[src/rtl/keypad_entry_if.sv]
// Keypad-side and CPU-side signals of the keypad entry block.
// slave is the keypad_entry view; master is the keypad/CPU view.
interface keypad_entry_if;
    logic [3:0]  row;
    logic [3:0]  col;
    logic        clr;
    logic [31:0] value;
    logic [3:0]  key_code;
    logic        key_valid;
    logic        key_down;

    modport master (output row, clr, input col, value, key_code, key_valid, key_down);
    modport slave  (input row, clr, output col, value, key_code, key_valid, key_down);
endinterface

[src/rtl/keypad_entry.sv]
// 4x4 active-low keypad scanner with debounce; accepted keys shift a hex
// digit into a 32-bit entry register.
module keypad_entry #(
    parameter int SCAN_DIV = 1000,
    parameter int DEBOUNCE = 4
) (
    input  logic          clk,
    input  logic          rst,
    keypad_entry_if.slave bus
);
    localparam int DW = $clog2(SCAN_DIV);
    localparam int CW = $clog2(DEBOUNCE + 1);

    typedef enum logic [1:0] {ST_SCAN, ST_DEB, ST_HELD} state_t;

    // Lowest low row index wins when several rows are pressed in one column.
    function automatic logic [1:0] low_row(input logic [3:0] rows);
        if (!rows[0])      return 2'd0;
        else if (!rows[1]) return 2'd1;
        else if (!rows[2]) return 2'd2;
        else               return 2'd3;
    endfunction

    state_t          state, state_n;
    logic [3:0]      row_m, row_s;
    logic [DW-1:0]   div;
    logic            tick;
    logic [1:0]      ci, ci_n;
    logic [1:0]      r, r_n;
    logic [CW-1:0]   cnt, cnt_n;
    logic [CW-1:0]   rcnt, rcnt_n;
    logic [CW-1:0]   rcnt_inc;
    logic            accept;
    logic [3:0]      code;
    logic [31:0]     value;
    logic [3:0]      key_code;
    logic            key_valid;
    logic            key_down;

    assign tick     = (div == DW'(SCAN_DIV - 1));
    assign code     = {r, ci};
    assign rcnt_inc = rcnt + 1'b1;

    always_ff @(posedge clk or posedge rst) begin
        if (rst) begin
            row_m <= 4'hF;
            row_s <= 4'hF;
            div   <= '0;
        end else begin
            row_m <= bus.row;
            row_s <= row_m;
            div   <= tick ? '0 : div + 1'b1;
        end
    end

    always_ff @(posedge clk or posedge rst) begin
        if (rst) begin
            state <= ST_SCAN;
            ci    <= '0;
            r     <= '0;
            cnt   <= '0;
            rcnt  <= '0;
        end else begin
            state <= state_n;
            ci    <= ci_n;
            r     <= r_n;
            cnt   <= cnt_n;
            rcnt  <= rcnt_n;
        end
    end

    // Every decision is taken on tick; between ticks the state holds.
    always_comb begin
        state_n = state;
        ci_n    = ci;
        r_n     = r;
        cnt_n   = cnt;
        rcnt_n  = rcnt;
        accept  = 1'b0;
        if (tick) begin
            unique case (state)
                ST_SCAN: begin
                    if (row_s != 4'hF) begin
                        r_n     = low_row(row_s);
                        cnt_n   = CW'(1);
                        state_n = ST_DEB;
                    end else begin
                        ci_n = ci + 1'b1;
                    end
                end
                ST_DEB: begin
                    if (!row_s[r]) begin
                        if (cnt == CW'(DEBOUNCE)) begin
                            accept  = 1'b1;
                            rcnt_n  = '0;
                            state_n = ST_HELD;
                        end else begin
                            cnt_n = cnt + 1'b1;
                        end
                    end else begin
                        ci_n    = ci + 1'b1;
                        state_n = ST_SCAN;
                    end
                end
                ST_HELD: begin
                    if (row_s[r]) begin
                        if (rcnt_inc == CW'(DEBOUNCE)) begin
                            rcnt_n  = '0;
                            ci_n    = ci + 1'b1;
                            state_n = ST_SCAN;
                        end else begin
                            rcnt_n = rcnt_inc;
                        end
                    end else begin
                        rcnt_n = '0;
                    end
                end
                default: state_n = ST_SCAN;
            endcase
        end
    end

    // Registered outputs; clear wins over the old contents but keeps a new digit.
    always_ff @(posedge clk or posedge rst) begin
        if (rst) begin
            value     <= '0;
            key_code  <= '0;
            key_valid <= 1'b0;
            key_down  <= 1'b0;
        end else begin
            key_valid <= accept;
            key_down  <= (state_n == ST_HELD);
            if (accept) key_code <= code;
            if (bus.clr)     value <= accept ? {28'h0, code} : 32'h0;
            else if (accept) value <= {value[27:0], code};
        end
    end

    assign bus.col       = ~(4'b0001 << ci);
    assign bus.value     = value;
    assign bus.key_code  = key_code;
    assign bus.key_valid = key_valid;
    assign bus.key_down  = key_down;
endmodule

[src/flat_wrapper.sv]
// flat-port wrapper written by rule: the top's interface ports become plain ports
module keypad_entry_flat 
#(
    parameter int SCAN_DIV = 1000,
    parameter int DEBOUNCE = 4
)
  (clk, rst, bus_row, bus_clr, bus_col, bus_value, bus_key_code, bus_key_valid, bus_key_down);
  keypad_entry_if bus_i ();
  input  logic clk;
  input  logic rst;
  input wire logic [$bits(bus_i.row)-1:0] bus_row;
  input wire logic [$bits(bus_i.clr)-1:0] bus_clr;
  output wire logic [$bits(bus_i.col)-1:0] bus_col;
  output wire logic [$bits(bus_i.value)-1:0] bus_value;
  output wire logic [$bits(bus_i.key_code)-1:0] bus_key_code;
  output wire logic [$bits(bus_i.key_valid)-1:0] bus_key_valid;
  output wire logic [$bits(bus_i.key_down)-1:0] bus_key_down;
  assign bus_i.row = bus_row;
  assign bus_i.clr = bus_clr;
  assign bus_col = bus_i.col;
  assign bus_value = bus_i.value;
  assign bus_key_code = bus_i.key_code;
  assign bus_key_valid = bus_i.key_valid;
  assign bus_key_down = bus_i.key_down;
  keypad_entry #(.SCAN_DIV(SCAN_DIV), .DEBOUNCE(DEBOUNCE)) u_core (.clk(clk), .rst(rst), .bus(bus_i));
endmodule
[config.mk]
export PLATFORM = ihp-sg13g2
export DESIGN_NAME = keypad_entry_flat
export DESIGN_NICKNAME = d
export VERILOG_FILES = /design/src/rtl/keypad_entry_if.sv /design/src/rtl/keypad_entry.sv /design/src/flat_wrapper.sv
export SDC_FILE = /design/constraint.sdc
export NUM_CORES = 1
export LEC_CHECK = 0
export BUFFER_PORTS_ARGS = -buffer_cell sg13g2_buf_2
export CORE_MARGIN = 18
export CORE_UTILIZATION = 60
export CTS_CLUSTER_DIAMETER = 30
export DETAILED_ROUTE_END_ITERATION = 8
export PLACE_DENSITY = 0.86
export SYNTH_ARGS = -nofsm -noshare
export SYNTH_HDL_FRONTEND = slang
export SYNTH_SLANG_ARGS = --single-unit
[constraint.sdc]
create_clock -name clk -period 3.19 [get_ports clk]
set_input_delay 0.638 -clock clk [delete_from_list [all_inputs] [get_ports clk]]
set_output_delay 0.638 -clock clk [all_outputs]
set_load 0.01 [all_outputs]
==> results.ini, run 1 <==
[cts]
h-tree-depth=4
clk_path_buf_depth=2
clkSinkCount=68
cts_buffers=17
cts_root_buffer=buf_4
cts_tree=built
worstSkewPairLatency_ns=0.33
hold_buffers=0
cts_resized=0
clkTransAtPathRegs_ns=0.03
postCtsSetupRepairBufs=0

[synthesis]
synth_top_area_frac=0.6012
netlist_area_um2=5541
synth_top_cell_by_area=dfrbpq_1
synth.area.top_cells=dfrbpq_1 (60%), o21ai_1 (7.4%), nand3_1 (6.9%)
syn_avg_cell_area_um2=18.59
synth-main-ff-cell=dfrbpq_1
ys_warn_count=1
ys_types=28
yosysSeqAreaShare=0.6012
synthesis.nets=305
synth_cells=298
ys_ff_latch=68

[worst_setup_path]
critical-path-max-stage-delay_ns=0.24
crit_path_max_fanout=8
path_cells=nor2b_1 -> nand3b_1 -> a21oi_2 -> buf_1 -> buf_1 -> buf_1 -> nand3_1 -> a21oi_1
cp-start-kind=flip-flop
startpoint=u_core.state[0]
crit_slowest_cell=dfrbpq_1
arrival_ns=2.02
r2r-start=u_core.state[0]
cp-end-kind=flip-flop
required_ns=3.39
critPathMostFrequentCell=buf_1
crit_type=reg -> reg

[routing]
wl_um=9654
route.metal4.wl_um=210
ant_nets=0
wl_metal3_um=4149
dr_total_vias=2443
wl_per_cell_um=24.75
drc_errors=0
first_iter_violations=189
first_pass_iters=4
wl_metal2_um=5293
drt-vias-per-instance=6.264

[global_routing]
first_global_vias=2510
grt_pass1_wl_um=15570
grt.overflow.total=0
track_usage=0.07996
antenna_found_initial=0
grt_max_degree=17

[worst_hold_path]
hp-start=u_core.row_m[0]
hold_class=reg -> reg

[sta]
finalCritPeriodShare=0.5700
hold_viol=0
drv_slew=0
max_slew.worst_pin.slew_ns=0.5324
hold_slack_ns=0.1927
rsz0062_at_grt=false
setup_viol=0
drv_fanout=1
fmax_ghz=0.5500
finClkSkew_ns=0.006684
fin_crit_ns=1.818
fin_setup_tns_ns=0
slew_headroom=0.7877

[die]
pin_count=49
initial_core_util=0.6139
num_rows=25
die-area_um2=17450
core_um2=9027
die_w_um=132.1
die_y_um=132.1
taps=0

[job]
max_cap_violations=0

[layout]
nets=387
antenna_cells=0
final_util=0.7160
nFillCells=400
fin_area_um2=6463
final_layout_size_suffix_gt1_frac=0.1718
syn_to_final_growth_pct=16.63

[pwr]
leakagePower_uw=0.2004
finalPower_uw=1801
p_seq_frac=0.639
vdd_drop_max_uv=2969
p_sw_uw=256.6
clockPowerShare=0.348
p_comb_frac=0.013
power_per_cell_area_nw_per_um2=278.6
p_sw_frac=0.1425
p_int_uw=1544

[placement]
placed_cell_area_um2=6006
port_buffers=48
hpwl_um=7201
gp_congestion=0.4963

[run_status]
status=finished with violations
failed_checks=fanout limit

[power by group through the flow]
stage	Sequential (µW)	Clock (µW)	Combinational [µW]
after floorplan	1160	0	13.6
after global placement	1160	0	22.2
after detailed placement	1160	0	23.1
after CTS	1150	639	23.3
after global routing	1150	675	25.7
final	1150	627	23.0
[layout by cell type, fill, tap and decap left out, drive strengths merged]
cell type  count
nor2           9
inv           34
and3           1
nor3           8
or4            2
and4           1
nor2b          2
xor2           5
nand3         42
a21o           8
mux2           5
or3            1
or2            2
a21oi         32
o21ai         45
buf           98
xnor2          4
nand2         14
dfrbpq        68
nand2b         3
mux4           1
nor4           3
nand3b         2
[final cells by class]
type	instances	area (µm²)	area share
multi-input cells	190	1880	0.2908
repair buffers	81	675.0	0.1044
flip-flops and latches	68	3331	0.5154
clock inverters	12	65.32	0.01011
inverters	22	119.8	0.01853
clock buffers	17	391.9	0.06064
[state kept, by name, indices dropped and copies added (netlist names)]
register              cells
u_core.bus.value         32
u_core.div               10
u_core.bus.key_code       4
u_core.row_m              4
u_core.row_s              4
u_core.cnt                3
u_core.rcnt               3
u_core.ci                 2
u_core.r                  2
u_core.state              2
u_core.bus.key_down       1
u_core.bus.key_valid      1
[critical path: cells and delay by family (launching register included)]
kind | cells | cell delay [ns]
and+or+nand+nor | 3 | 0.57
buffers and inverters | 3 | 0.55
AOI/OAI and AO/OA | 2 | 0.32
DFF | 1 | 0.24
[routing by layer]
| layer | share of wire | global-route usage |
|---|---|---|
| Metal5 | 0 | 0 |
| Metal4 | 0.022 | 0.0008159 |
| Metal3 | 0.43 | 0.1187 |
| Metal2 | 0.55 | 0.2127 |
[metrics by stage]
stage	std cells	setup slack, ns
6_report	390	1.372
5_1_grt	390	1.229
4_1_cts	390	1.413
3_5_place_dp	361	1.415
3_3_place_gp	361	1.532
2_1_floorplan	298	1.156
[Yosys cell counts (2+ instances only)]
cell type / number
a21o_1: 8
a21oi_1: 31
buf_1: 10
buf_4: 4
buf_8: 3
dfrbpq_1: 68
inv_1: 22
mux2_1: 5
nand2_1: 14
nand2b_1: 3
nand3_1: 42
nand3b_1: 2
nor2_1: 8
nor2b_1: 2
nor3_1: 8
nor4_1: 3
o21ai_1: 45
or2_1: 2
or4_1: 2
xnor2_1: 4
xor2_1: 5
[cells by family after synthesis]
kind of cell    share of synthesized area
simple gates                       0.1470
compound gates                     0.1454
flops                              0.6012
buf+inv                           0.05959
xor+xnor                          0.02358
mux                               0.02325
[worst paths after layout]
kind                                        end  slack (ns)  cells after the start
setup / recovery           u_core.bus.value[28]        1.37                      8
hold / removal                  u_core.row_s[0]        0.19                      0
setup reg to reg           u_core.bus.value[28]        1.37                      8
hold reg to reg                 u_core.row_s[0]        0.19                      0
max in group asynchronous       u_core.row_m[3]        1.86                      5
min in group asynchronous  u_core.bus.key_valid        0.63                      2
Note: power is estimated with default switching activity, not from simulation.
==> run 2, diff against run 1 <==
--- a/config.mk
+++ b/config.mk
@@ -5,12 +5,13 @@
 export SDC_FILE = /design/constraint.sdc
 export NUM_CORES = 1
 export LEC_CHECK = 0
+export ABC_AREA = 1
 export BUFFER_PORTS_ARGS = -buffer_cell sg13g2_buf_2
 export CORE_MARGIN = 18
-export CORE_UTILIZATION = 60
+export CORE_UTILIZATION = 56
 export CTS_CLUSTER_DIAMETER = 30
 export DETAILED_ROUTE_END_ITERATION = 8
-export PLACE_DENSITY = 0.86
+export PLACE_DENSITY = 0.81
 export SYNTH_ARGS = -nofsm -noshare
 export SYNTH_HDL_FRONTEND = slang
 export SYNTH_SLANG_ARGS = --single-unit
==> constraint.sdc (replaced) <==
create_clock -name clk -period 1.7 [get_ports clk]
set_input_delay 0.34 -clock clk [delete_from_list [all_inputs] [get_ports clk]]
set_output_delay 0.34 -clock clk [all_outputs]
set_load 0.01 [all_outputs]
==> run 2 against run 1 <==
Effect of this change: the run still ends with fanout limit unresolved; via count is 5.0% lower; global-route usage is 0.75 points lower; cell count is 8.5% higher; combinational power is 96% higher; clock power is 87% higher; critical path type unchanged; critical endpoint is now u_core.bus.value[4]; highest routed layer unchanged.
==> results.ini, run 2 <==
[worst_setup_path]
rr_worst_depth=9
required_ns=1.91
arrival_ns=1.58
cp-end-kind=flip-flop
critical-path-max-stage-delay_ns=0.22
startpoint=u_core.state[0]
rrSetupSlack_ns=0.33
r2r-start=u_core.state[0]
crit_slowest_cell=dfrbpq_1
crit_path_max_fanout=8
path_cells=inv_1 -> nor2_2 -> nor2b_2 -> nand3_1 -> buf_1 -> buf_1 -> buf_1 -> nand2b_1 -> o21ai_1
cp-start-kind=flip-flop
critPathMostFrequentCell=buf_1
regToRegEndpoint=u_core.bus.value[4]
cp-endpoint=u_core.bus.value[4]
crit_type=reg -> reg

[sta]
rsz0062_at_grt=false
slew_headroom=0.9076
hold_slack_ns=0.1148
fmax_ghz=0.7292
drv_fanout=1
setup_viol=0
hold_viol=0
fin_setup_tns_ns=0
finClkSkew_ns=0.004137
finalCritPeriodShare=0.8067
max_slew.worst_pin.slew_ns=0.2316
fin_crit_ns=1.371
drv_slew=0

[routing]
drt-vias-per-instance=5.485
ant_nets=0
first_pass_iters=4
wl_um=8926
first_iter_violations=132
dr_total_vias=2320
wl_per_cell_um=21.10
drc_errors=0

[synthesis]
synth_top_area_frac=0.6094
synth_common_cells=nand2_1 (90), dfrbpq_1 (68), inv_1 (30), o21ai_1 (30), nand3_1 (24)
ys_ff_latch=68
ys_types=21
synth-main-ff-cell=dfrbpq_1
yosysSeqAreaShare=0.6094
synthesis.nets=332
ys_warn_count=1
synth.area.top_cells=dfrbpq_1 (61%), nand2_1 (12%), o21ai_1 (5.0%)
synth_cells=325
netlist_area_um2=5467
synth_top_cell_by_area=dfrbpq_1
synth_most_common_cell=nand2_1
syn_avg_cell_area_um2=16.82

[pwr]
p_int_uw=2897
vdd_drop_max_uv=5798
p_sw_frac=0.1410
p_comb_frac=0.013
p_seq_frac=0.640
p_sw_uw=475.6
clockPowerShare=0.347
power_per_cell_area_nw_per_um2=522.5
leakagePower_uw=0.2204

[placement]
dp.cells=394
hpwl_um=7007
port_buffers=48
gp_congestion=0.4725

[global_routing]
grt.overflow.total=0
grt_max_degree=17
antenna_found_initial=0
first_global_vias=2416
grt_pass1_wl_um=14650
track_usage=0.07242

[run_status]
failed_checks=fanout limit
status=finished with violations

[die]
die_w_um=134.8
core_um2=9299
taps=0
pin_count=49
die_y_um=134.8
die-area_um2=18170
num_rows=25
initial_core_util=0.5879

[cts]
hold_buffers=0
clk_path_buf_depth=2
clkTransAtPathRegs_ns=0.03
cts_root_buffer=buf_4
clkSinkCount=68
cts_buffers=17
worstSkewPairLatency_ns=0.33
cts_resized=0
h-tree-depth=4
cts_tree=built
postCtsSetupRepairBufs=0

[layout]
largest-register=u_core.bus.value
biggestRegsByFlops=u_core.bus.value x32, u_core.div x10
largest_register_ffs=32
final_layout_size_suffix_gt1_frac=0.1868
stdcell_count=423
final_util=0.6942
nets=420
nFillCells=418
antenna_cells=0
layout_commonest_cell=nand2_1
final_cell_mix=nand2_1 (90), dfrbpq_1 (68), buf_2 (49)
syn_to_final_growth_pct=18.09

[worst_hold_path]
hold_class=in -> reg

[job]
max_cap_violations=0

==> run 2: layer usage <==
metal	vias up	part of all wire	track usage	wire length (µm)
Metal1	1271	-	-	-
Metal2	1013	0.56	0.1922	5005
Metal3	36	0.42	0.1076	3749
Metal4	0	0.019	0	172
Metal5	-	0	0	0
==> run 2: final cells by class <==
type / instances / area, µm² / area share
clock buffers: 17 / 391.9 / 0.06071
multi-input cells: 216 / 1833 / 0.2839
inverters: 30 / 165.1 / 0.02558
clock inverters: 12 / 65.32 / 0.01012
flip-flops and latches: 68 / 3331 / 0.5160
repair buffers: 80 / 669.5 / 0.1037
==> run 2: how the worst min path moves through the flow <==
stage	start	to	slack, ns	depth (start not counted)
6_report	bus_row[3]	u_core.row_m[3]	0.11	2
5_1_grt	bus_row[3]	u_core.row_m[3]	0.09	2
4_1_cts	bus_row[3]	u_core.row_m[3]	0.10	2
3_5_place_dp	u_core.row_m[3]	u_core.row_s[3]	0.19	0
3_3_place_gp	u_core.row_m[1]	u_core.row_s[1]	0.18	0
2_1_floorplan	u_core.row_m[0]	u_core.row_s[0]	0.18	0
==> run 2: power by group through the flow <==
stage                     combinational [µW]  clock (µW)  sequential (µW)
after global routing                    50.3        1270             2160
after CTS                               45.9        1190             2160
final                                   45.1        1170             2160
after floorplan                         24.7           0             2180
after global placement                  44.1           0             2180
after detailed placement                45.5           0             2180
==> run 2: logic make-up after synthesis <==
logic type / synth area share
buffers and inverters: 0.05543
XOR/XNOR: 0.01328
flip-flops: 0.6094
AND/OR/NAND/NOR: 0.2499
AO/OA/AOI/OAI: 0.07202
==> run 2: worst max-delay path: cells and delay by family, from the launching register on <==
kind            cells  cell delay, ns
compound gates      1            0.05
buf+inv             4            0.54
flops               1            0.22
simple gates        4            0.45
==> run 2: metrics by stage <==
step	instance area, µm²	power (µW)	setup WS, ns
global placement	5998	2223	0.4167
finish	6456	3373	0.3286
global route	6456	3474	0.1977
detailed placement	5998	2225	0.3589
floorplan	5469	2204	0.5627
CTS	6456	3394	0.3454
